This design was run with a modified .lib file in place of the original IHP SG13G2 PDK's. Gate delays, capacitances and power were changed (see the excerpt below), so these are not the results of the original IHP SG13G2. The PDK's .lef, .gds and wire RC files are unchanged.

`src/rtl/mem_arb_pkg.sv`:
```
// Shared types for the memory port arbiter.
//   arb_state_e     : bus-side FSM state
//   owner_e         : which pipeline port owns the current access
//   bus_cmd_t       : command latched when an access is started
//   TIMEOUT_CYC_DEF : default ADDR+WAIT cycle budget before abort
//   pick_owner()    : arbitration rule for the IDLE state
package mem_arb_pkg;

  localparam int TIMEOUT_CYC_DEF = 64;

  typedef enum logic [1:0] {
    ST_IDLE = 2'd0,
    ST_ADDR = 2'd1,
    ST_WAIT = 2'd2,
    ST_RESP = 2'd3
  } arb_state_e;

  typedef enum logic {
    OWN_IF  = 1'b0,
    OWN_MEM = 1'b1
  } owner_e;

  typedef struct packed {
    logic        we;
    logic [31:0] addr;
    logic [31:0] wdata;
    logic [3:0]  wstrb;
  } bus_cmd_t;

  // A tie goes to whichever side did not complete the previous access.
  function automatic owner_e pick_owner(input logic if_r, input logic mem_r,
                                        input owner_e last);
    if (if_r && mem_r) return (last == OWN_IF) ? OWN_MEM : OWN_IF;
    else if (mem_r)    return OWN_MEM;
    else               return OWN_IF;
  endfunction

endpackage

```
`src/rtl/mem_port_arbiter_if.sv`:
```
// Shared memory port between the arbiter (master) and memory (slave).
//   bus_req/bus_we/bus_addr/bus_wdata/bus_wstrb : command, held until bus_gnt
//   bus_gnt    : memory accepts the command this cycle
//   bus_rvalid : completion for reads and writes, bus_rdata valid with it
interface mem_port_arbiter_if;
  logic        bus_req;
  logic        bus_we;
  logic [31:0] bus_addr;
  logic [31:0] bus_wdata;
  logic [3:0]  bus_wstrb;
  logic        bus_gnt;
  logic        bus_rvalid;
  logic [31:0] bus_rdata;

  modport master (
    output bus_req, bus_we, bus_addr, bus_wdata, bus_wstrb,
    input  bus_gnt, bus_rvalid, bus_rdata
  );

  modport slave (
    input  bus_req, bus_we, bus_addr, bus_wdata, bus_wstrb,
    output bus_gnt, bus_rvalid, bus_rdata
  );
endinterface

```
`src/rtl/mem_arb_timer.sv`:
```
// Access watchdog: clear/enable counter that flags the LIMIT-th enabled cycle.
//   clr    : restart from zero (access start)
//   en     : count this cycle (access in ADDR or WAIT)
//   expire : this enabled cycle is the LIMIT-th since clr
module mem_arb_timer
  import mem_arb_pkg::*;
#(
  parameter int LIMIT = TIMEOUT_CYC_DEF
) (
  input  logic clk,
  input  logic rst_n,
  input  logic clr,
  input  logic en,
  output logic expire
);
  localparam int CW = $clog2(LIMIT + 1);

  logic [CW-1:0] cnt;

  always_ff @(posedge clk or negedge rst_n) begin
    if (!rst_n)   cnt <= '0;
    else if (clr) cnt <= '0;
    else if (en)  cnt <= cnt + CW'(1);
  end

  // cnt counts cycles already spent, so LIMIT-1 marks the last allowed one.
  assign expire = en && (cnt == CW'(LIMIT - 1));

endmodule

```
`src/rtl/mem_port_arbiter.sv`:
```
// Arbitrates the IF fetch port and the MEM load/store port onto one memory
// bus, one access at a time (IDLE -> ADDR -> WAIT -> RESP).
//   clk, rst_n        : clock, async active-low reset
//   if_req/if_addr    : fetch request, held until if_valid
//   if_flush          : drop the result of an in-flight fetch
//   mem_req/mem_*     : load/store request, held until mem_valid
//   halt              : no new access may start
//   bus               : shared memory port (master side)
//   if_valid/if_rdata : fetch done pulse + instruction
//   mem_valid/mem_rdata : MEM done pulse + load data
//   if_stall/mem_stall: stall requests to pipeline control
//   bus_err           : one-cycle pulse when an access times out
module mem_port_arbiter
  import mem_arb_pkg::*;
#(
  parameter int TIMEOUT_CYC = TIMEOUT_CYC_DEF
) (
  input  logic        clk,
  input  logic        rst_n,
  input  logic        if_req,
  input  logic [31:0] if_addr,
  input  logic        if_flush,
  input  logic        mem_req,
  input  logic        mem_we,
  input  logic [31:0] mem_addr,
  input  logic [31:0] mem_wdata,
  input  logic [3:0]  mem_wstrb,
  input  logic        halt,
  mem_port_arbiter_if.master bus,
  output logic        if_valid,
  output logic [31:0] if_rdata,
  output logic        mem_valid,
  output logic [31:0] mem_rdata,
  output logic        if_stall,
  output logic        mem_stall,
  output logic        bus_err
);

  arb_state_e state, state_nxt;
  owner_e     owner, last_owner, pick;
  bus_cmd_t   cmd;
  logic       discard;
  logic       start, done, abort, expire, timer_clr, timer_en;

  assign start     = !halt && (if_req || mem_req);
  assign pick      = pick_owner(if_req, mem_req, last_owner);
  assign done      = (state == ST_WAIT) && bus.bus_rvalid;
  assign timer_clr = (state == ST_IDLE) && start;
  assign timer_en  = (state == ST_ADDR) || (state == ST_WAIT);
  // Progress in the final allowed cycle wins over the timeout.
  assign abort     = expire && (((state == ST_ADDR) && !bus.bus_gnt) ||
                                ((state == ST_WAIT) && !bus.bus_rvalid));

  mem_arb_timer #(.LIMIT(TIMEOUT_CYC)) u_timer (
    .clk    (clk),
    .rst_n  (rst_n),
    .clr    (timer_clr),
    .en     (timer_en),
    .expire (expire)
  );

  // State register
  always_ff @(posedge clk or negedge rst_n) begin
    if (!rst_n) state <= ST_IDLE;
    else        state <= state_nxt;
  end

  // Next state
  always_comb begin
    state_nxt = state;
    case (state)
      ST_IDLE: if (start) state_nxt = ST_ADDR;
      ST_ADDR: if (bus.bus_gnt) state_nxt = ST_WAIT;
               else if (abort)  state_nxt = ST_IDLE;
      ST_WAIT: if (bus.bus_rvalid) state_nxt = ST_RESP;
               else if (abort)     state_nxt = ST_IDLE;
      ST_RESP: state_nxt = ST_IDLE;
      default: state_nxt = ST_IDLE;
    endcase
  end

  // Bus outputs: command is only presented while in ADDR.
  always_comb begin
    bus.bus_req   = 1'b0;
    bus.bus_we    = 1'b0;
    bus.bus_addr  = 32'h0;
    bus.bus_wdata = 32'h0;
    bus.bus_wstrb = 4'h0;
    if (state == ST_ADDR) begin
      bus.bus_req   = 1'b1;
      bus.bus_we    = cmd.we;
      bus.bus_addr  = cmd.addr;
      bus.bus_wdata = cmd.wdata;
      bus.bus_wstrb = cmd.wstrb;
    end
  end

  // Datapath: command latch, owner tracking, response capture, pulses.
  always_ff @(posedge clk or negedge rst_n) begin
    if (!rst_n) begin
      owner      <= OWN_IF;
      last_owner <= OWN_IF;
      cmd        <= '0;
      discard    <= 1'b0;
      if_valid   <= 1'b0;
      if_rdata   <= 32'h0;
      mem_valid  <= 1'b0;
      mem_rdata  <= 32'h0;
      bus_err    <= 1'b0;
    end else begin
      // A flush in the completion cycle also kills the fetch result.
      if_valid  <= done && (owner == OWN_IF) && !discard && !if_flush;
      mem_valid <= done && (owner == OWN_MEM);
      bus_err   <= abort;

      if (timer_clr) begin
        owner <= pick;
        if (pick == OWN_MEM)
          cmd <= '{we: mem_we, addr: mem_addr, wdata: mem_wdata, wstrb: mem_wstrb};
        else
          cmd <= '{we: 1'b0, addr: if_addr, wdata: 32'h0, wstrb: 4'h0};
      end

      if (done) begin
        last_owner <= owner;
        if (owner == OWN_MEM)
          mem_rdata <= bus.bus_rdata;
        else if (!discard && !if_flush)
          if_rdata <= bus.bus_rdata;
      end

      if (state_nxt == ST_IDLE)
        discard <= 1'b0;
      else if (if_flush && (owner == OWN_IF) && timer_en)
        discard <= 1'b1;
    end
  end

  assign if_stall  = if_req  & ~if_valid;
  assign mem_stall = mem_req & ~mem_valid;

endmodule

```
`src/flat_wrapper.sv`:
```
// flat-port wrapper written by rule: the top's interface ports become plain ports
module mem_port_arbiter_flat import mem_arb_pkg::*;
#(
  parameter int TIMEOUT_CYC = TIMEOUT_CYC_DEF
)
  (clk, rst_n, if_req, if_addr, if_flush, mem_req, mem_we, mem_addr, mem_wdata, mem_wstrb, halt, if_valid, if_rdata, mem_valid, mem_rdata, if_stall, mem_stall, bus_err, bus_bus_req, bus_bus_we, bus_bus_addr, bus_bus_wdata, bus_bus_wstrb, bus_bus_gnt, bus_bus_rvalid, bus_bus_rdata);
  mem_port_arbiter_if bus_i ();
  input  logic clk;
  input  logic rst_n;
  input  logic if_req;
  input  logic [31:0] if_addr;
  input  logic if_flush;
  input  logic mem_req;
  input  logic mem_we;
  input  logic [31:0] mem_addr;
  input  logic [31:0] mem_wdata;
  input  logic [3:0] mem_wstrb;
  input  logic halt;
  output logic if_valid;
  output logic [31:0] if_rdata;
  output logic mem_valid;
  output logic [31:0] mem_rdata;
  output logic if_stall;
  output logic mem_stall;
  output logic bus_err;
  output wire logic [$bits(bus_i.bus_req)-1:0] bus_bus_req;
  output wire logic [$bits(bus_i.bus_we)-1:0] bus_bus_we;
  output wire logic [$bits(bus_i.bus_addr)-1:0] bus_bus_addr;
  output wire logic [$bits(bus_i.bus_wdata)-1:0] bus_bus_wdata;
  output wire logic [$bits(bus_i.bus_wstrb)-1:0] bus_bus_wstrb;
  input wire logic [$bits(bus_i.bus_gnt)-1:0] bus_bus_gnt;
  input wire logic [$bits(bus_i.bus_rvalid)-1:0] bus_bus_rvalid;
  input wire logic [$bits(bus_i.bus_rdata)-1:0] bus_bus_rdata;
  assign bus_bus_req = bus_i.bus_req;
  assign bus_bus_we = bus_i.bus_we;
  assign bus_bus_addr = bus_i.bus_addr;
  assign bus_bus_wdata = bus_i.bus_wdata;
  assign bus_bus_wstrb = bus_i.bus_wstrb;
  assign bus_i.bus_gnt = bus_bus_gnt;
  assign bus_i.bus_rvalid = bus_bus_rvalid;
  assign bus_i.bus_rdata = bus_bus_rdata;
  mem_port_arbiter #(.TIMEOUT_CYC(TIMEOUT_CYC)) u_core (.clk(clk), .rst_n(rst_n), .if_req(if_req), .if_addr(if_addr), .if_flush(if_flush), .mem_req(mem_req), .mem_we(mem_we), .mem_addr(mem_addr), .mem_wdata(mem_wdata), .mem_wstrb(mem_wstrb), .halt(halt), .bus(bus_i), .if_valid(if_valid), .if_rdata(if_rdata), .mem_valid(mem_valid), .mem_rdata(mem_rdata), .if_stall(if_stall), .mem_stall(mem_stall), .bus_err(bus_err));
endmodule
```
`config.mk`:
```
export PLATFORM = ihp-sg13g2
export DESIGN_NAME = mem_port_arbiter_flat
export DESIGN_NICKNAME = d
export VERILOG_FILES = /design/src/rtl/mem_arb_pkg.sv /design/src/rtl/mem_port_arbiter_if.sv /design/src/rtl/mem_arb_timer.sv /design/src/rtl/mem_port_arbiter.sv /design/src/flat_wrapper.sv
export SDC_FILE = /design/constraint.sdc
export NUM_CORES = 1
export LEC_CHECK = 0
export ABC_AREA = 0
export BUFFER_PORTS_ARGS = -buffer_cell sg13g2_buf_2
export CORE_MARGIN = 22
export CORE_UTILIZATION = 45
export DETAILED_ROUTE_END_ITERATION = 16
export LIB_FILES = /design/modified/sg13g2_stdcell_typ_1p20V_25C.lib
export PLACE_DENSITY = 0.77
export SYNTH_ARGS = -nofsm -noshare
export SYNTH_HDL_FRONTEND = slang
export SYNTH_SLANG_ARGS = --single-unit
```
`constraint.sdc`:
```
create_clock -name clk -period 0.95 [get_ports clk]
set_input_delay 0.2375 -clock clk [delete_from_list [all_inputs] [get_ports clk]]
set_output_delay 0.2375 -clock clk [all_outputs]
set_load 0.03 [all_outputs]
```
`ihp-sg13g2_excerpts/config.mk`:
```
# Some lines of ihp-sg13g2/config.mk
# The design's config.mk overrides what is set with ?=.
export DONT_USE_CELLS += \
sg13g2_lgcp_1 \
sg13g2_sighold \
sg13g2_slgcp_1 \
sg13g2_dfrbp_2
export IO_PLACER_V ?= Metal2
export IO_PLACER_H ?= Metal3
export MIN_ROUTING_LAYER    ?= Metal2
export MAX_ROUTING_LAYER    ?= Metal5
```
`ihp-sg13g2_excerpts/tech.lef`:
```
# Some lines of ihp-sg13g2/lef/sg13g2_tech.lef
LAYER Metal1
  TYPE ROUTING ;
  DIRECTION HORIZONTAL ;
  PITCH 0.42 ;
  WIDTH 0.16 ;
END Metal1
LAYER Metal2
  TYPE ROUTING ;
  DIRECTION VERTICAL ;
  PITCH 0.48 ;
  WIDTH 0.20 ;
END Metal2
LAYER Metal3
  TYPE ROUTING ;
  DIRECTION HORIZONTAL ;
  PITCH 0.42 ;
  WIDTH 0.20 ;
END Metal3
LAYER Metal4
  TYPE ROUTING ;
  DIRECTION VERTICAL ;
  PITCH 0.48 ;
  WIDTH 0.20 ;
END Metal4
LAYER Metal5
  TYPE ROUTING ;
  DIRECTION HORIZONTAL ;
  PITCH 0.42 ;
  WIDTH 0.20 ;
END Metal5
# Some lines of ihp-sg13g2/lef/sg13g2_stdcell.lef
SITE CoreSite
  CLASS CORE ;
  SIZE 0.48 BY 3.78 ;
END CoreSite
```
`ihp-sg13g2_excerpts/setRC.tcl`:
```
# Some lines of ihp-sg13g2/setRC.tcl
# kohm/um and pF/um, for estimates until the routed wires are extracted.
set_layer_rc -layer Metal2 -resistance 2.53519E-03 -capacitance 1.69121E-04
set_layer_rc -layer Metal3 -resistance 1.54329E-03 -capacitance 1.82832E-04
set_layer_rc -layer Metal4 -resistance 6.31424E-04 -capacitance 1.66454E-04
set_layer_rc -layer Metal5 -resistance 6.84051E-04 -capacitance 8.57431E-05
set_wire_rc -signal -resistance 2.07259E-03 -capacitance 1.73072E-04
set_wire_rc -clock -resistance 2.48603E-03 -capacitance 1.44812E-04
```
`ihp-sg13g2_excerpts/modified/cells.lib`:
```
/* modified .lib: these are not the original PDK's values */
/* An excerpt, not the whole library; the values are the modified ones that the flow read. It holds,
   for a selection of cell families, the type with the most total area after synthesis of run 1.
   Some cells of the worst setup path after synthesis of run 1 are included. Some of that path's
   arcs have their delay table, with only the index points near the path's slews and loads. The
   other tables are samples, cut to their first index points. Everything else is left out. */
/* /design/modified/sg13g2_stdcell_typ_1p20V_25C.lib (modified) */
library (sg13g2_stdcell_typ_1p20V_25C) {
  delay_model : table_lookup;
  capacitive_load_unit (1,pf);
  leakage_power_unit : "1pW";
  time_unit : "1ns";
  voltage_unit : "1V";
  nom_voltage : 1.2;
  power_lut_template (POWER_7x7ds1) {
    variable_1 : input_transition_time;
    variable_2 : total_output_net_capacitance;
  }
  lu_table_template (TIMING_DELAY_7x7ds1) {
    variable_1 : input_net_transition;
    variable_2 : total_output_net_capacitance;
  }
  power_lut_template (passive_POWER_7x1ds1) {
    variable_1 : input_transition_time;
  }
  cell (sg13g2_a21oi_1) {
    area : 9.072;
    cell_leakage_power : 58.3833;
    pin (Y) {
      direction : "output";
      function : "!((A1*A2)+B1)";
      timing () {
        related_pin : "A1";
        timing_sense : negative_unate;
        timing_type : combinational;
        cell_rise (TIMING_DELAY_7x7ds1) {
          index_1 ("0.0186, 0.0966, 0.174");
          index_2 ("0.001, 0.0234, 0.039");
          values ( \
            "0.0511321, 0.194786, 0.292922", \
            "0.0791861, 0.230167, 0.328765", \
            "0.0945429, 0.259913, 0.359765" \
          );
        }
      }
    }
    pin (A1) {
      direction : "input";
      capacitance : 0.00277281;
      rise_capacitance : 0.00274705;
      fall_capacitance : 0.00279857;
    }
    pin (A2) {
      direction : "input";
      capacitance : 0.00280553;
      rise_capacitance : 0.00284815;
      fall_capacitance : 0.00276291;
    }
    pin (B1) {
      direction : "input";
      capacitance : 0.00264803;
      rise_capacitance : 0.0027129;
      fall_capacitance : 0.00258317;
    }
  }
  cell (sg13g2_and2_1) {
    area : 9.072;
    cell_leakage_power : 59.1723;
    pin (X) {
      direction : "output";
      function : "(A*B)";
      timing () {
        related_pin : "B";
        timing_sense : positive_unate;
        timing_type : combinational;
        cell_rise (TIMING_DELAY_7x7ds1) {
          index_1 ("0.0186, 0.0966, 0.174");
          index_2 ("0.0234, 0.039");
          values ( \
            "0.146692, 0.192462", \
            "0.179985, 0.225813", \
            "0.203375, 0.249263" \
          );
        }
      }
      internal_power () {
        related_pin : "B";
        rise_power (POWER_7x7ds1) {
          index_1 ("0.0186, 0.0966");
          index_2 ("0.001, 0.0234");
          values ( \
            "0.0061981, 0.00651733", \
            "0.00600255, 0.00628832" \
          );
        }
      }
    }
    pin (A) {
      direction : "input";
      capacitance : 0.00254256;
      rise_capacitance : 0.00254437;
      fall_capacitance : 0.00254074;
    }
    pin (B) {
      direction : "input";
      capacitance : 0.00253612;
      rise_capacitance : 0.0025895;
      fall_capacitance : 0.00248274;
    }
  }
  cell (sg13g2_buf_1) {
    area : 7.2576;
    pin (X) {
      direction : "output";
      function : "A";
      timing () {
        related_pin : "A";
        timing_sense : positive_unate;
        timing_type : combinational;
        cell_rise (TIMING_DELAY_7x7ds1) {
          index_1 ("0.0186, 0.0966");
          index_2 ("0.001, 0.0234, 0.039, 0.0648");
          values ( \
            "0.0362817, 0.08418, 0.11599, 0.168498", \
            "0.0605712, 0.108936, 0.140799, 0.193224" \
          );
        }
      }
    }
    pin (A) {
      direction : "input";
      capacitance : 0.00199178;
      rise_capacitance : 0.0020176;
      fall_capacitance : 0.00196596;
    }
  }
  cell (sg13g2_buf_16) {
    area : 45.36;
    cell_leakage_power : 886.65;
    pin (X) {
      direction : "output";
      function : "A";
    }
    pin (A) {
      direction : "input";
      capacitance : 0.0150039;
      rise_capacitance : 0.0152555;
      fall_capacitance : 0.0147523;
    }
  }
  cell (sg13g2_buf_8) {
    area : 23.5872;
    pin (X) {
      direction : "output";
      function : "A";
      timing () {
        related_pin : "A";
        timing_sense : positive_unate;
        timing_type : combinational;
        cell_rise (TIMING_DELAY_7x7ds1) {
          index_1 ("0.0186, 0.0966");
          index_2 ("0.001, 0.1872");
          values ( \
            "0.0407854, 0.093959", \
            "0.0683853, 0.122417" \
          );
        }
      }
    }
    pin (A) {
      direction : "input";
      capacitance : 0.00753789;
      rise_capacitance : 0.00766379;
      fall_capacitance : 0.00741199;
    }
  }
  cell (sg13g2_dfrbpq_1) {
    area : 48.9888;
    cell_leakage_power : 367.572;
    pin (Q) {
      direction : "output";
      function : "IQ";
      timing () {
        related_pin : "CLK";
        timing_sense : non_unate;
        timing_type : rising_edge;
        cell_rise (TIMING_DELAY_7x7ds1) {
          index_1 ("0.0186, 0.0966, 0.174");
          index_2 ("0.001, 0.0234, 0.039");
          values ( \
            "0.17038, 0.241496, 0.28871", \
            "0.211332, 0.283075, 0.330416", \
            "0.239312, 0.310923, 0.358251" \
          );
        }
      }
    }
    pin (CLK) {
      direction : "input";
      capacitance : 0.00337901;
      rise_capacitance : 0.00362261;
      fall_capacitance : 0.00309481;
      internal_power () {
        rise_power (passive_POWER_7x1ds1) {
          index_1 ("0.0186, 0.0966");
          values ( \
            "0.00740136, 0.00714254" \
          );
        }
      }
    }
    pin (D) {
      direction : "input";
      capacitance : 0.00173194;
      rise_capacitance : 0.00171963;
      fall_capacitance : 0.00174426;
    }
    pin (RESET_B) {
      direction : "input";
      capacitance : 0.00620573;
      rise_capacitance : 0.00621784;
      fall_capacitance : 0.00619562;
    }
    ff (IQ,IQN) {
      clear : "RESET_B'";
      clocked_on : "CLK";
      next_state : "D";
    }
  }
  cell (sg13g2_inv_1) {
    area : 5.4432;
    cell_leakage_power : 33.3917;
    pin (Y) {
      direction : "output";
      function : "!(A)";
      timing () {
        related_pin : "A";
        timing_sense : negative_unate;
        timing_type : combinational;
        cell_rise (TIMING_DELAY_7x7ds1) {
          index_1 ("0.0186, 0.0966, 0.174");
          index_2 ("0.001, 0.0234, 0.039");
          values ( \
            "0.0129558, 0.053485, 0.0807263", \
            "0.025095, 0.0802488, 0.108575", \
            "0.0311594, 0.101449, 0.133079" \
          );
        }
      }
    }
    pin (A) {
      direction : "input";
      capacitance : 0.00358431;
      rise_capacitance : 0.003649;
      fall_capacitance : 0.00351964;
    }
  }
  cell (sg13g2_mux2_1) {
    area : 18.144;
    cell_leakage_power : 155.194;
    pin (X) {
      direction : "output";
      function : "(!S*A0)+(S*A1)";
      timing () {
        related_pin : "A0";
        timing_sense : positive_unate;
        timing_type : combinational;
        cell_rise (TIMING_DELAY_7x7ds1) {
          index_1 ("0.0186, 0.0966");
          index_2 ("0.001, 0.0234");
          values ( \
            "0.068431, 0.1296", \
            "0.0991918, 0.160649" \
          );
        }
      }
      internal_power () {
        related_pin : "S";
        rise_power (POWER_7x7ds1) {
          index_1 ("0.0186, 0.0966");
          index_2 ("0.001, 0.0234, 0.039");
          values ( \
            "0.00635374, 0.00662016, 0.00663941", \
            "0.0062898, 0.00654271, 0.00658359" \
          );
        }
      }
    }
    pin (A0) {
      direction : "input";
      capacitance : 0.00269713;
      rise_capacitance : 0.00273832;
      fall_capacitance : 0.00265594;
    }
    pin (A1) {
      direction : "input";
      capacitance : 0.00279807;
      rise_capacitance : 0.00283909;
      fall_capacitance : 0.00275705;
    }
    pin (S) {
      direction : "input";
      capacitance : 0.0048988;
      rise_capacitance : 0.00494369;
      fall_capacitance : 0.00485391;
    }
  }
  cell (sg13g2_nand3_1) {
    area : 9.072;
    cell_leakage_power : 70.6197;
    pin (Y) {
      direction : "output";
      function : "!(A*B*C)";
      timing () {
        related_pin : "A";
        timing_sense : negative_unate;
        timing_type : combinational;
        cell_rise (TIMING_DELAY_7x7ds1) {
          index_1 ("0.0186, 0.0966, 0.174");
          index_2 ("0.001, 0.0234, 0.039");
          values ( \
            "0.0202387, 0.0706159, 0.104775", \
            "0.0389424, 0.104571, 0.139828", \
            "0.0482236, 0.131553, 0.170873" \
          );
        }
      }
    }
    pin (A) {
      direction : "input";
      capacitance : 0.0025342;
      rise_capacitance : 0.00256585;
      fall_capacitance : 0.00250254;
    }
    pin (B) {
      direction : "input";
      capacitance : 0.00264835;
      rise_capacitance : 0.00274112;
      fall_capacitance : 0.00255558;
    }
    pin (C) {
      direction : "input";
      capacitance : 0.00262167;
      rise_capacitance : 0.00272822;
      fall_capacitance : 0.00251512;
    }
  }
  cell (sg13g2_nor2_1) {
    area : 7.2576;
    cell_leakage_power : 33.9986;
    pin (Y) {
      direction : "output";
      function : "!(A+B)";
    }
    pin (A) {
      direction : "input";
      capacitance : 0.00276702;
      rise_capacitance : 0.00274108;
      fall_capacitance : 0.00279295;
    }
    pin (B) {
      direction : "input";
      capacitance : 0.00265634;
      rise_capacitance : 0.00272342;
      fall_capacitance : 0.00258926;
    }
  }
  cell (sg13g2_nor2b_1) {
    area : 9.072;
    pin (Y) {
      direction : "output";
      function : "!(A+!B_N)";
      timing () {
        related_pin : "B_N";
        timing_sense : positive_unate;
        timing_type : combinational;
        cell_rise (TIMING_DELAY_7x7ds1) {
          index_1 ("0.0186, 0.0966");
          index_2 ("0.001, 0.0234");
          values ( \
            "0.0754851, 0.213359", \
            "0.1107, 0.248834" \
          );
        }
      }
    }
    pin (A) {
      direction : "input";
      capacitance : 0.00266037;
      rise_capacitance : 0.00272762;
      fall_capacitance : 0.00259312;
    }
    pin (B_N) {
      direction : "input";
      capacitance : 0.002062;
      rise_capacitance : 0.00208948;
      fall_capacitance : 0.00203452;
    }
  }
  cell (sg13g2_o21ai_1) {
    area : 9.072;
    cell_leakage_power : 58.2544;
    pin (Y) {
      direction : "output";
      function : "!((A1+A2)*B1)";
      timing () {
        related_pin : "A1";
        timing_sense : negative_unate;
        timing_type : combinational;
        cell_rise (TIMING_DELAY_7x7ds1) {
          index_1 ("0.0186, 0.0966");
          index_2 ("0.001, 0.0234, 0.039");
          values ( \
            "0.0648363, 0.216918, 0.321054", \
            "0.0924879, 0.248351, 0.352762" \
          );
        }
      }
    }
    pin (A1) {
      direction : "input";
      capacitance : 0.00401214;
      rise_capacitance : 0.00412237;
      fall_capacitance : 0.00390191;
    }
    pin (A2) {
      direction : "input";
      capacitance : 0.00397531;
      rise_capacitance : 0.00419777;
      fall_capacitance : 0.00375286;
    }
    pin (B1) {
      direction : "input";
      capacitance : 0.00381946;
      rise_capacitance : 0.00392655;
      fall_capacitance : 0.00371237;
    }
  }
  cell (sg13g2_or4_1) {
    area : 14.5152;
    cell_leakage_power : 50.8847;
    pin (X) {
      direction : "output";
      function : "(A+B+C+D)";
      timing () {
        related_pin : "A";
        timing_sense : positive_unate;
        timing_type : combinational;
        cell_rise (TIMING_DELAY_7x7ds1) {
          index_1 ("0.0186, 0.0966, 0.174");
          index_2 ("0.001, 0.0234");
          values ( \
            "0.0574175, 0.116612", \
            "0.0940355, 0.1531", \
            "0.119339, 0.179454" \
          );
        }
      }
    }
    pin (A) {
      direction : "input";
      capacitance : 0.00292427;
      rise_capacitance : 0.00293915;
      fall_capacitance : 0.00290939;
    }
    pin (B) {
      direction : "input";
      capacitance : 0.00282178;
      rise_capacitance : 0.00286144;
      fall_capacitance : 0.00278213;
    }
    pin (C) {
      direction : "input";
      capacitance : 0.00278476;
      rise_capacitance : 0.00284237;
      fall_capacitance : 0.00272716;
    }
    pin (D) {
      direction : "input";
      capacitance : 0.00269199;
      rise_capacitance : 0.00280982;
      fall_capacitance : 0.00257415;
    }
  }
  cell (sg13g2_xnor2_1) {
    area : 14.5152;
    cell_leakage_power : 87.6452;
    pin (Y) {
      direction : "output";
      function : "!(A^B)";
      timing () {
        related_pin : "A";
        timing_sense : non_unate;
        timing_type : combinational;
        cell_rise (TIMING_DELAY_7x7ds1) {
          index_1 ("0.0186, 0.0966, 0.174");
          index_2 ("0.001, 0.0234");
          values ( \
            "0.0587478, 0.201328", \
            "0.0884928, 0.23607", \
            "0.106971, 0.266076" \
          );
        }
      }
    }
    pin (A) {
      direction : "input";
      capacitance : 0.00545314;
      rise_capacitance : 0.00548533;
      fall_capacitance : 0.00542094;
    }
    pin (B) {
      direction : "input";
      capacitance : 0.00493566;
      rise_capacitance : 0.00495632;
      fall_capacitance : 0.004915;
    }
  }
}
```
# results with the modified .lib
=== Word level (Yosys, flattened, before mapping) ===
Index checks and enable logic that the tools add are counted.

* Reductions and logical operators: 29
* Eq/ne operators: 4
* Bitwise gates (word level): 5
* Multiplexer cells: 18
* Add/sub/neg operators: 1

{| class="wikitable"
|+ Operators with widths
! kind !! count
|-
| 69-bit two-way mux || 1
|-
| 32-bit two-way mux || 2
|-
| 1-bit logical AND || 15
|-
| 7-bit two-way mux || 2
|-
| 2-bit two-way mux || 4
|-
| 2-bit one-hot mux with 4 select lines || 1
|-
| 7-bit by 1-bit adder with 7-bit output, second input constant || 1
|-
| 7-bit by 6-bit == test with 1-bit output, second input constant || 1
|-
| 1-bit two-way mux || 7
|-
| 1-bit zero test || 5
|-
| 2-bit == test, second input constant || 2
|-
| 2-bit zero test || 2
|-
| 4-bit two-way mux || 1
|-
| 2-bit nonzero test || 2
|-
| 1-bit logical OR || 3
|-
| 1-bit NOT || 3
|-
| 3-bit AND reduction || 1
|-
| 1-bit AND || 2
|-
| 2-bit by 1-bit == test with 1-bit output, second input constant || 1
|-
| 2-bit AND reduction || 1
|}

* Input port bits: 141
* Word-level logic and storage cells: 71
* Register bits after elaboration: 148

=== Logic depth before layout (Yosys ltp) ===
Gate-level depths: netlist of run 1.

* Depth in word-level cells: 9
* Mapped depth: 7
* Mapped depth without buffers: 4

=== Hierarchy ===
From an unflattened synthesis of run 1, not the netlist that was laid out.

* Cells, all modules: 547
* Area, all modules: 12116.5 µm²

{| class="wikitable"
|+ Modules (own cells, without submodules)
! module !! instances !! area an instance (µm²) !! cells each
|-
| mem_port_arbiter || 1 || 11514.1 || 515
|-
| mem_arb_timer || 1 || 602.4 || 32
|}

=== Worst setup path before layout of run 1 ===
OpenSTA, ideal clock, no wires.

* Path type: reg-to-output
* Start point: register u_core.state[0]
* End point: output port bus_bus_wdata[25]
* Setup slack: -67 ps
* Cell stages (with the launch flop): 6
* Buffers on the path: 3
* Required time: 712 ps
* Data arrival time: 779 ps
* Path through: dfrbpq_1 buf_8 nor2b_1 buf_1 buf_1 and2_1

* Cells in the longest elaborated chain, start to end: 2

{| class="wikitable"
|+ Ends and longest elaborated chain
! element !! RTL line !! source
|-
| from (decl) || mem_port_arbiter.sv:39 || <nowiki>arb_state_e state, state_nxt;</nowiki>
|-
| from (signal assigned) || mem_port_arbiter.sv:65 || <nowiki>else state <= state_nxt;</nowiki>
|-
| 2-bit by 1-bit == test with 1-bit output || mem_port_arbiter.sv:89 || <nowiki>if (state == ST_ADDR) begin</nowiki>
|-
| 32-bit two-way mux || mem_port_arbiter.sv:89 ||
|-
| to (decl) || flat_wrapper.sv:29 || <nowiki>output wire logic [$bits(bus_i.bus_wdata)-1:0] bus_bus_wdata;</nowiki>
|}

Every way passes these cells.

=== Worst setup path after layout of run 1 ===
* Start point: register u_core.state[0]
* End point: output port bus_bus_addr[12]

* Cells in the longest elaborated chain, start to end: 2

{| class="wikitable"
|+ Ends and longest elaborated chain
! element !! RTL line !! source
|-
| 2-bit by 1-bit == test with 1-bit output || mem_port_arbiter.sv:89 ||
|-
| 32-bit two-way mux || mem_port_arbiter.sv:89 ||
|-
| to (decl) || flat_wrapper.sv:28 || <nowiki>output wire logic [$bits(bus_i.bus_addr)-1:0] bus_bus_addr;</nowiki>
|}

Every way passes these cells.

=== Use of the excerpt's cells after synthesis of run 1 ===
{| class="wikitable"
|+ Instances and area
! cell type !! count !! area (µm²)
|-
| dfrbpq_1 || 148 || 7250.3
|-
| mux2_1 || 127 || 2304.3
|-
| and2_1 || 69 || 626.0
|-
| o21ai_1 || 41 || 372.0
|-
| nand3_1 || 39 || 353.8
|-
| inv_1 || 43 || 234.1
|-
| buf_16 || 4 || 181.4
|-
| buf_1 || 17 || 123.4
|-
| buf_8 || 5 || 117.9
|-
| nor2_1 || 10 || 72.6
|-
| xnor2_1 || 3 || 43.5
|-
| or4_1 || 2 || 29.0
|-
| a21oi_1 || 3 || 27.2
|-
| nor2b_1 || 3 || 27.2
|-
| other types (17) || 44 || 504.3
|-
| all cells || 558 || 12267.1
|}

=== Cell delays on the worst setup path before layout of run 1 ===
OpenSTA, ideal clock, no wires.

* Path type: reg-to-output
* Launch clock arrival: 0.0000 ns

{| class="wikitable"
|+ Arcs
! cell type !! pins !! edges !! input slew (ns) !! fanout !! load (pF) !! arc delay (ns) !! arrival at the output (ns)
|-
| dfrbpq_1 || CLK to Q || rise to rise || 0.0000 || 1 || 0.0077 || 0.1817 || 0.1817
|-
| buf_8 || A to X || rise to rise || 0.0466 || 10 || 0.0351 || 0.0605 || 0.2422
|-
| nor2b_1 || B_N to Y || rise to rise || 0.0234 || 1 || 0.0020 || 0.0839 || 0.3261
|-
| buf_1 || A to X || rise to rise || 0.0379 || 8 || 0.0168 || 0.0763 || 0.4024
|-
| buf_1 || A to X || rise to rise || 0.0569 || 10 || 0.0533 || 0.1573 || 0.5597
|-
| and2_1 || B to X || rise to rise || 0.1638 || 1 || 0.0300 || 0.2197 || 0.7794
|}

* Data arrival time: 0.7794 ns
* Required time: 0.7125 ns
* Setup slack: -0.0669 ns

# results with the modified .lib
==> results.yml, run 1 <==
placed_design:
  place_congestion: 0.605
  dp_hpwl_mm: 23.2
  portBuffers: 279
  placed_cell_area_sq_mm: 0.0157
clock_tree:
  max-clock-path-buffers: 3
  cts_buffers: 49
  h-tree-depth: 5
  root_buffer: "buf_8"
  hold_buffers: 0
  numClockSinks: 148
  worstSkewPairLatency_ns: 0.24
  cts_tree: "built"
  path_clk_slew_ns: 0.02
sta:
  rsz0062_at_grt: "true"
  fin_skew_ns: 0.00528
  maxSlewViolCount: 0
  period_share_pct: 123
  setup-violations-final: 135
  hold_ws_ns: 0.142
  worst_pin_slew_ns: 0.201
  setup_tns_ns: -14.48
  hold_viol_final: 0
  drv_fanout: 1
  period_needed_ns: 1.17
  timing.final.ws_setup_ns: -0.220
  timing.fmax_mhz: 855
  maxSlewHeadroom_pct: 92.0
die:
  start_util_pct: 45.8
  die_area_sq_mm: 0.0437
  row_count: 43
  die_y_microns: 209
  die_w_microns: 209
  taps: 0
  core_sq_mm: 0.0268
  io-pin-count: 280
final_layout:
  layout-drive-gt1-share_pct: 45.6
  nets: 1120
  n_antenna_cell: 0
  syn_to_final_growth_pct: 53.2
  design_area_sq_mm: 0.0188
grt:
  grt_pass1_wl_mm: 45.5
  metal4_usage_pct: 0.369
  use_metal2_pct: 24.5
  gr-usage-metal3_pct: 13.4
  overflow: 0
  grt.busiest_layer: "Metal2"
  grt_max_degree: 17
  grt_usage_pct: 9.25
  antenna_found_initial: 0
  grt_pass1_vias: 5808
logic_synthesis:
  synth_seq_cells: 148
  ys_seq_area_share_pct: 59.1
  avgSynthCellArea_sq_um: 22.0
  ys_top_cells_by_area: "dfrbpq_1 59%, mux2_1 19%, and2_1 5.1%"
  synth_area_sq_mm: 0.0123
  syn_nets: 699
  yosysMostFrequentCell: "dfrbpq_1"
  synth_top_area_cell: "dfrbpq_1"
  ys_types: 31
  yosysTopAreaCellShare_pct: 59.1
  synth_top_flop_cell: "dfrbpq_1"
  synth_top_cells_by_count: "148 x dfrbpq_1, 127 x mux2_1, 69 x and2_1, 43 x inv_1, 41 x o21ai_1"
  ys_warn_count: 1
  synth_cells: 558
job:
  cap_viol_max_count: 0
detailed_routing:
  vias: 5572
  ant_nets: 0
  drt_first_pass_iters: 4
  first_iter_violations: 247
  drt-wirelength-per-cell_microns: 32.2
  drc: 0
  avgViaCountPerCell: 5.63
  totalWireLength_mm: 31.8
power_and_ir_drop:
  p_int_uw: 15100
  seqPwrFrac_pct: 39.2
  pwr-share-clk_pct: 22.4
  powerDensity_mw_per_mm2: 1250
  swShare_pct: 35.5
  net-switching-power_uw: 8310
  leakage_uw: 0.441
  p_comb_share_pct: 38.4
  irDropWorstVdd_mv: 18.2
setup_path:
  path_max_fanout: 8
  critical_path_class: "flip-flop to primary output"
  cp.required_ns: 0.71
  startpoint_type: "flip-flop"
  reg2reg_depth: 7
  worstPathArrival_ns: 0.93
  end_kind: "primary output"
worst_hold_path:
  min_path_cells: 3
  hp-class: "input pin to flip-flop"
outcome:
  status: "finished with violations"
  violations: "max-fanout violations, negative setup slack"
routing by layer:
metal,vias to the layer above,wire length [microns]
Metal5,-,15
Metal2,2622,18200
Metal4,4,848
Metal1,2863,-
Metal3,83,12800
worst paths after layout:
path / endpoint / startpoint / slack, ns
setup / recovery: bus_bus_addr[12] / u_core.state[0] / -0.22
hold / removal: u_core.cmd[20] / mem_wdata[16] / 0.14
setup reg to reg: u_core.if_rdata[28] / u_core.state[1] / -0.05
hold reg to reg: u_core.cmd[4] / u_core.cmd[4] / 0.30
max in group asynchronous: u_core.if_rdata[16] / rst_n / 0.42
min in group asynchronous: u_core.cmd[52] / rst_n / 0.25
through the flow:
| stage | cells | utilization (%) | total power [uW] | setup slack [ns] |
|---|---|---|---|---|
| CTS | 980 | 69.1 | 23100 | -0.228 |
| global placement | 903 | 58.4 | 16300 | -0.0493 |
| global route | 989 | 70.2 | 24600 | -0.273 |
| detailed placement | 906 | 58.5 | 16500 | -0.104 |
| finish | 989 | 70.2 | 23400 | -0.220 |
| floorplan | 558 | - | 13700 | 0.000894 |
power by group through the flow:
stage          clock network, uW  logic (uW)  registers [uW]
6_report                    5250        9000            9190
5_1_grt                     5610        9600            9390
4_1_cts                     5310        8640            9180
3_5_place_dp                   0        7320            9180
3_3_place_gp                   0        7190            9130
2_1_floorplan                  0        3640           10100
layout make-up:
| cell class | count | area, sq um |
|---|---|---|
| clock buffer | 49 | 1500 |
| clock inverter | 12 | 65.3 |
| fill | 1069 | 7960 |
| inverter | 43 | 234 |
| multi-input combinational | 327 | 4270 |
| sequential | 148 | 7250 |
| timing repair buffer | 410 | 5470 |
placed cells by master (no fill, tap or decap), drive strengths merged, types with 3 or more instances in the layout:
master / n
a21oi: 3
and2: 69
buf: 459
dfrbpq: 148
inv: 55
mux2: 130
nand2: 8
nand3: 39
nor2: 10
nor2b: 4
nor3: 4
o21ai: 41
or2: 3
xnor2: 3
xor2: 3
flip-flops by register name, indices dropped and copies added, names as in the netlist:
signal              count
u_core.u_timer.cnt      7
u_core.owner            1
u_core.discard          1
u_core.if_valid         1
u_core.mem_rdata       32
u_core.if_rdata        32
u_core.bus_err          1
u_core.state            2
u_core.cmd             69
u_core.mem_valid        1
u_core.last_owner       1
critical path, stage by stage, from the launching register on:
cell	delay (ns)
dfrbpq_2	0.19
nor2b_2	0.14
buf_8	0.09
buf_8	0.05
buf_16	0.05
and2_2	0.11
buf_8	0.06
cell families after synthesis:
logic type | after synthesis | synth area share [%]
xor+xnor | 6 | 0.710
mux | 130 | 19.3
flops | 148 | 59.1
compound gates | 49 | 3.76
simple gates | 142 | 10.6
buf+inv | 83 | 6.57
what timing repair did:
item                                    4_1_cts  5_1_grt
gates resized for setup                     163       37
endpoints found under the setup margin      115      209
pin swaps                                    15       26
setup buffers                                14        9
Power figures use the tool's default switching activity.
==> run 2: changes to the inputs <==
--- a/config.mk
+++ b/config.mk
@@ -6,10 +6,10 @@
 export NUM_CORES = 1
 export LEC_CHECK = 0
 export ABC_AREA = 0
-export BUFFER_PORTS_ARGS = -buffer_cell sg13g2_buf_2
 export CORE_MARGIN = 22
-export CORE_UTILIZATION = 45
+export CORE_UTILIZATION = 55
 export DETAILED_ROUTE_END_ITERATION = 16
+export DONT_BUFFER_PORTS = 1
 export LIB_FILES = /design/modified/sg13g2_stdcell_typ_1p20V_25C.lib
 export PLACE_DENSITY = 0.77
 export SYNTH_ARGS = -nofsm -noshare
# results with the modified .lib
==> run 2 against run 1 <==
  * The run still ends with max-fanout violations, negative setup slack unresolved
  * Utilization rose by 6.7 points
  * Global-route usage up 1.2 points
  * Register-to-register slack lost 0.02 ns
  * Clock-buffer cell count is the same
  * Die area decreased by 15%
  * Sequential power rose by 15%
  * Critical endpoint is now bus_bus_addr[30]
  * Critical path depth unchanged
  * Combinational power fell by 22%
  * Clock power rose by 1%
  * Power fell by 2.0%
  * Design area decreased by 10%
==> results.yml, run 2 (same netlist as run 1, synthesis figures left out) <==
die:
  die_w_microns: 193
  taps: 0
  die_y_microns: 193
  core_sq_mm: 0.0219
  die_area_sq_mm: 0.0374
  row_count: 39
  io-pin-count: 280
  start_util_pct: 55.9
setup_path:
  startpoint_type: "flip-flop"
  cp.required_ns: 0.71
  critical_path_class: "flip-flop to primary output"
  worstPathArrival_ns: 0.93
  path_max_fanout: 8
  end_kind: "primary output"
sta:
  drv_fanout: 1
  hold_viol_final: 0
  worst_pin_slew_ns: 0.204
  period_needed_ns: 1.16
  setup_tns_ns: -15.73
  maxSlewViolCount: 0
  maxSlewHeadroom_pct: 91.9
  setup-violations-final: 161
  rsz0062_at_grt: "true"
  period_share_pct: 123
  timing.fmax_mhz: 859
  fin_skew_ns: 0.00461
  timing.final.ws_setup_ns: -0.215
clock_tree:
  cts_tree: "built"
  max-clock-path-buffers: 3
  cts_buffers: 49
  path_clk_slew_ns: 0.02
  hold_buffers: 0
  numClockSinks: 148
  root_buffer: "buf_8"
  worstSkewPairLatency_ns: 0.24
  h-tree-depth: 5
final_layout:
  largest_register_ffs: 69
  final_common_cell: "dfrbpq_1"
  utilization_pct: 76.9
  reg.largest.list: "u_core.cmd: 69 flops, u_core.if_rdata: 32 flops, u_core.mem_rdata: 32 flops"
  design_area_sq_mm: 0.0169
  final_cells: 749
  regMostFlops: "u_core.cmd"
  multi_input_area_sq_mm: 0.00428
  seq_area_sq_mm: 0.00725
  layout_common_cells: "147 x dfrbpq_1, 141 x buf_8, 127 x mux2_1, 55 x inv_1, 46 x and2_1"
  nets: 880
  layout-drive-gt1-share_pct: 30.4
  fillCellCount: 733
  syn_to_final_growth_pct: 37.5
  n_antenna_cell: 0
placed_design:
  portBuffers: 0
  placed_cell_area_sq_mm: 0.0144
  placed_cells: 664
  dp_hpwl_mm: 22.0
  place_congestion: 0.637
power_and_ir_drop:
  powerDensity_mw_per_mm2: 1360
  leakage_uw: 0.328
  irDropWorstVdd_mv: 13.9
  p_total_uw: 23000
detailed_routing:
  avgViaCountPerCell: 6.46
  vias: 4838
  ant_nets: 0
  totalWireLength_mm: 29.8
  drc: 0
  first_iter_violations: 356
  drt-wirelength-per-cell_microns: 39.8
  drt_first_pass_iters: 4
grt:
  antenna_found_initial: 0
  grt_pass1_wl_mm: 42.4
  grt_pass1_vias: 5118
  grt_max_degree: 149
  overflow: 0
  grt_usage_pct: 10.4
worst_hold_path:
  hp-class: "input pin to flip-flop"
outcome:
  status: "finished with violations"
  violations: "max-fanout violations, negative setup slack"
job:
  cap_viol_max_count: 0
run 2: cell types whose count changed in the layout (fill, tap and decap cells not counted), sizes merged:
cell / previous run / this run
buf: 459 / 219
run 2: power by group:
part           internal, uW  switching, uW
sequential             8250           2350
clock                  3020           2300
combinational          3590           3470
run 2: metal layers:
metal / track usage (%) / vias to the layer above / wire (microns)
Metal2: 27.8 / 2351 / 16600
Metal3: 15.0 / 117 / 12200
Metal1: - / 2370 / -
Metal4: 0.366 / 0 / 1040
Metal5: 0 / - / 0
run 2: repair_timing:
action                     CTS  global route
setup buffers               21             8
setup endpoints to repair  105           213
resized for setup           58            34
pin swaps                   44            14
run 2: final timing paths:
path	from	endpoint	slack, ns	cells after the start
max	u_core.state[0]	bus_bus_addr[30]	-0.21	6
min	bus_bus_gnt	u_core.state[1]	0.09	2
max reg2reg	u_core.state[0]	u_core.cmd[34]	-0.07	9
min reg2reg	u_core.cmd[16]	u_core.cmd[16]	0.30	2
max in group asynchronous	rst_n	u_core.mem_rdata[1]	0.71	0
min in group asynchronous	rst_n	u_core.cmd[61]	0.13	0
run 2: final cells by class:
type                    count  area share [%]
inverters                  43            1.39
multi-input cells         327            25.4
flip-flops and latches    148            43.0
clock buffers              49            8.91
repair buffers            170            20.9
clock inverters            12           0.387
run 2: per-stage QoR:
stage	setup WS [ns]	hold WS [ns]
2_1_floorplan	0.000894	0.284
3_3_place_gp	-0.0103	0.292
3_5_place_dp	-0.0534	0.295
4_1_cts	-0.230	0.0765
5_1_grt	-0.274	0.0781
6_report	-0.215	0.0896
run 2: worst max-delay path, stage by stage, from the launching register on:
cell	delay (ns)
dfrbpq_1	0.19
nor2b_2	0.13
buf_8	0.08
buf_8	0.06
buf_8	0.05
and2_1	0.11
buf_8	0.07
==> run 3: changes to the inputs <==
==> constraint.sdc (replaced) <==
create_clock -name clk -period 0.95 [get_ports clk]
set_input_delay 0.19 -clock clk [delete_from_list [all_inputs] [get_ports clk]]
set_output_delay 0.19 -clock clk [all_outputs]
set_load 0.03 [all_outputs]
# results with the modified .lib
==> run 3 against run 2 <==
  * The run still ends with max-fanout violations, negative setup slack unresolved
  * Flip-flop and latch count unchanged
  * Combinational power grew 3.8%
  * Non-clock buffer count increased by 10
  * First-iteration DRC count down 2.0%
  * Power grew 1.2%
  * Clock-buffer cell count did not move
  * Worst setup slack better by 0.049 ns
  * Clock skew rose by 0.0023 ns
  * Final cell count rose by 1.3%
  * Critical path depth grew 1
  * Sequential power hardly changed
  * Critical endpoint is now bus_bus_wdata[5]
  * Largest power group unchanged
==> results.yml, run 3 (same netlist as run 1, synthesis figures left out) <==
final_layout:
  nets: 890
  final_common_cell: "dfrbpq_1"
  final_cells: 759
  largest_register_ffs: 69
  reg.largest.list: "u_core.cmd: 69 flops, u_core.if_rdata: 32 flops, u_core.mem_rdata: 32 flops"
  layout-drive-gt1-share_pct: 30.3
  syn_to_final_growth_pct: 38.5
  regMostFlops: "u_core.cmd"
  layout_common_cells: "145 x dfrbpq_1, 140 x buf_8, 127 x mux2_1, 55 x inv_1, 52 x and2_1"
  n_antenna_cell: 0
grt:
  overflow: 0
  grt_pass1_wl_mm: 42.1
  grt_max_degree: 149
  antenna_found_initial: 0
  grt_usage_pct: 10.3
  grt_pass1_vias: 5055
sta:
  rsz0062_at_grt: "true"
  period_needed_ns: 1.12
  setup-violations-final: 210
  maxSlewHeadroom_pct: 91.7
  drv_fanout: 1
  setup_tns_ns: -21.04
  maxSlewViolCount: 0
  fin_skew_ns: 0.00696
  hold_viol_final: 0
  worst_pin_slew_ns: 0.208
  timing.final.ws_setup_ns: -0.166
  timing.fmax_mhz: 896
  period_share_pct: 117
die:
  die_area_sq_mm: 0.0374
  die_y_microns: 193
  core_sq_mm: 0.0219
  taps: 0
  start_util_pct: 55.9
  die_w_microns: 193
  io-pin-count: 280
  row_count: 39
placed_design:
  placed_cells: 662
  place_congestion: 0.642
  portBuffers: 0
  dp_hpwl_mm: 21.6
outcome:
  status: "finished with violations"
  violations: "max-fanout violations, negative setup slack"
setup_path:
  crit_path_frequent_cell: "buf_8"
  startpoint_type: "flip-flop"
  cpPeakStageDelay_ns: 0.20
  slowest_stage: "dfrbpq_2"
  worstPathArrival_ns: 0.93
  path_max_fanout: 8
  crit_family: "buffers and inverters"
  path_buf_inv: 5
  cp.required_ns: 0.76
  critical_path_class: "flip-flop to primary output"
  crit_chain: "buf_8, nor2b_2, buf_8, buf_16, buf_16, and2_1, buf_8"
  end_kind: "primary output"
detailed_routing:
  avgViaCountPerCell: 6.48
  drt_first_pass_iters: 5
  first_iter_violations: 349
  drt-wirelength-per-cell_microns: 39.3
  drc: 0
  ant_nets: 0
  totalWireLength_mm: 29.9
  vias: 4920
clock_tree:
  numClockSinks: 148
  cts_tree: "built"
  h-tree-depth: 5
  root_buffer: "buf_8"
  cts_buffers: 49
  hold_buffers: 0
  max-clock-path-buffers: 3
  worstSkewPairLatency_ns: 0.24
  path_clk_slew_ns: 0.02
power_and_ir_drop:
  irDropWorstVdd_mv: 15.3
  leakage_uw: 0.329
  p_total_uw: 23300
  powerDensity_mw_per_mm2: 1370
worst_hold_path:
  hp-class: "input pin to flip-flop"
job:
  cap_viol_max_count: 0
-- run 3: worst reg2reg max path, stage by stage (launching register included) --
cell and delay (ns):
dfrbpq_2 0.19, buf_1 0.06, buf_8 0.06, buf_2 0.06, nor2b_2 0.07, buf_1 0.06, buf_1 0.04, and3_1 0.12
buf_8 0.07, buf_8 0.06, mux2_1 0.14
-- run 3: path summary, 6_finish.rpt --
check	startpoint	endpoint	slack (ns)	cells past startpoint
worst max register to register	u_core.state[0]	u_core.mem_rdata[15]	-0.14	10
min in group asynchronous	rst_n	u_core.cmd[62]	0.08	0
worst min register to register	u_core.cmd[23]	u_core.cmd[23]	0.30	2
worst min-delay path	bus_bus_gnt	u_core.state[1]	0.04	2
max in group asynchronous	rst_n	u_core.mem_rdata[18]	0.73	0
worst max-delay path	u_core.state[1]	bus_bus_wdata[5]	-0.17	7
-- run 3: final cells by class --
cell class | count | area (sq um)
fill | 688 | 4950
timing repair buffer | 180 | 3650
clock inverter | 12 | 65.3
inverter | 43 | 234
clock buffer | 49 | 1500
multi-input combinational | 327 | 4270
sequential | 148 | 7260
-- run 3: metal layers --
layer,wire length (microns),track usage [%]
Metal3,12200,14.8
Metal5,3,0
Metal2,16900,27.6
Metal4,732,0.207
-- run 3: report_power, final --
part	switching (uW)	total [uW]	internal (uW)
Sequential	2380	10600	8260
Combinational	3560	7330	3770
Clock	2270	5290	3020
Total	8210	23300	15000
-- run 3: timing repair --
item,in CTS,in global routing
setup endpoints to repair,120,214
resized for setup,65,52
cloned,0,0
setup buffers,22,19
pin swaps,29,31
-- run 3: metrics by stage --
stage          util (%)  setup slack (ns)  hold slack [ns]  area, sq um
2_1_floorplan         -          0.000894            0.278        12300
3_3_place_gp       64.8            0.0123            0.283        14200
3_5_place_dp       64.8           -0.0457            0.285        14200
4_1_cts            75.2            -0.170           0.0204        16500
5_1_grt            77.4            -0.236           0.0206        17000
6_report           77.4            -0.166           0.0393        17000
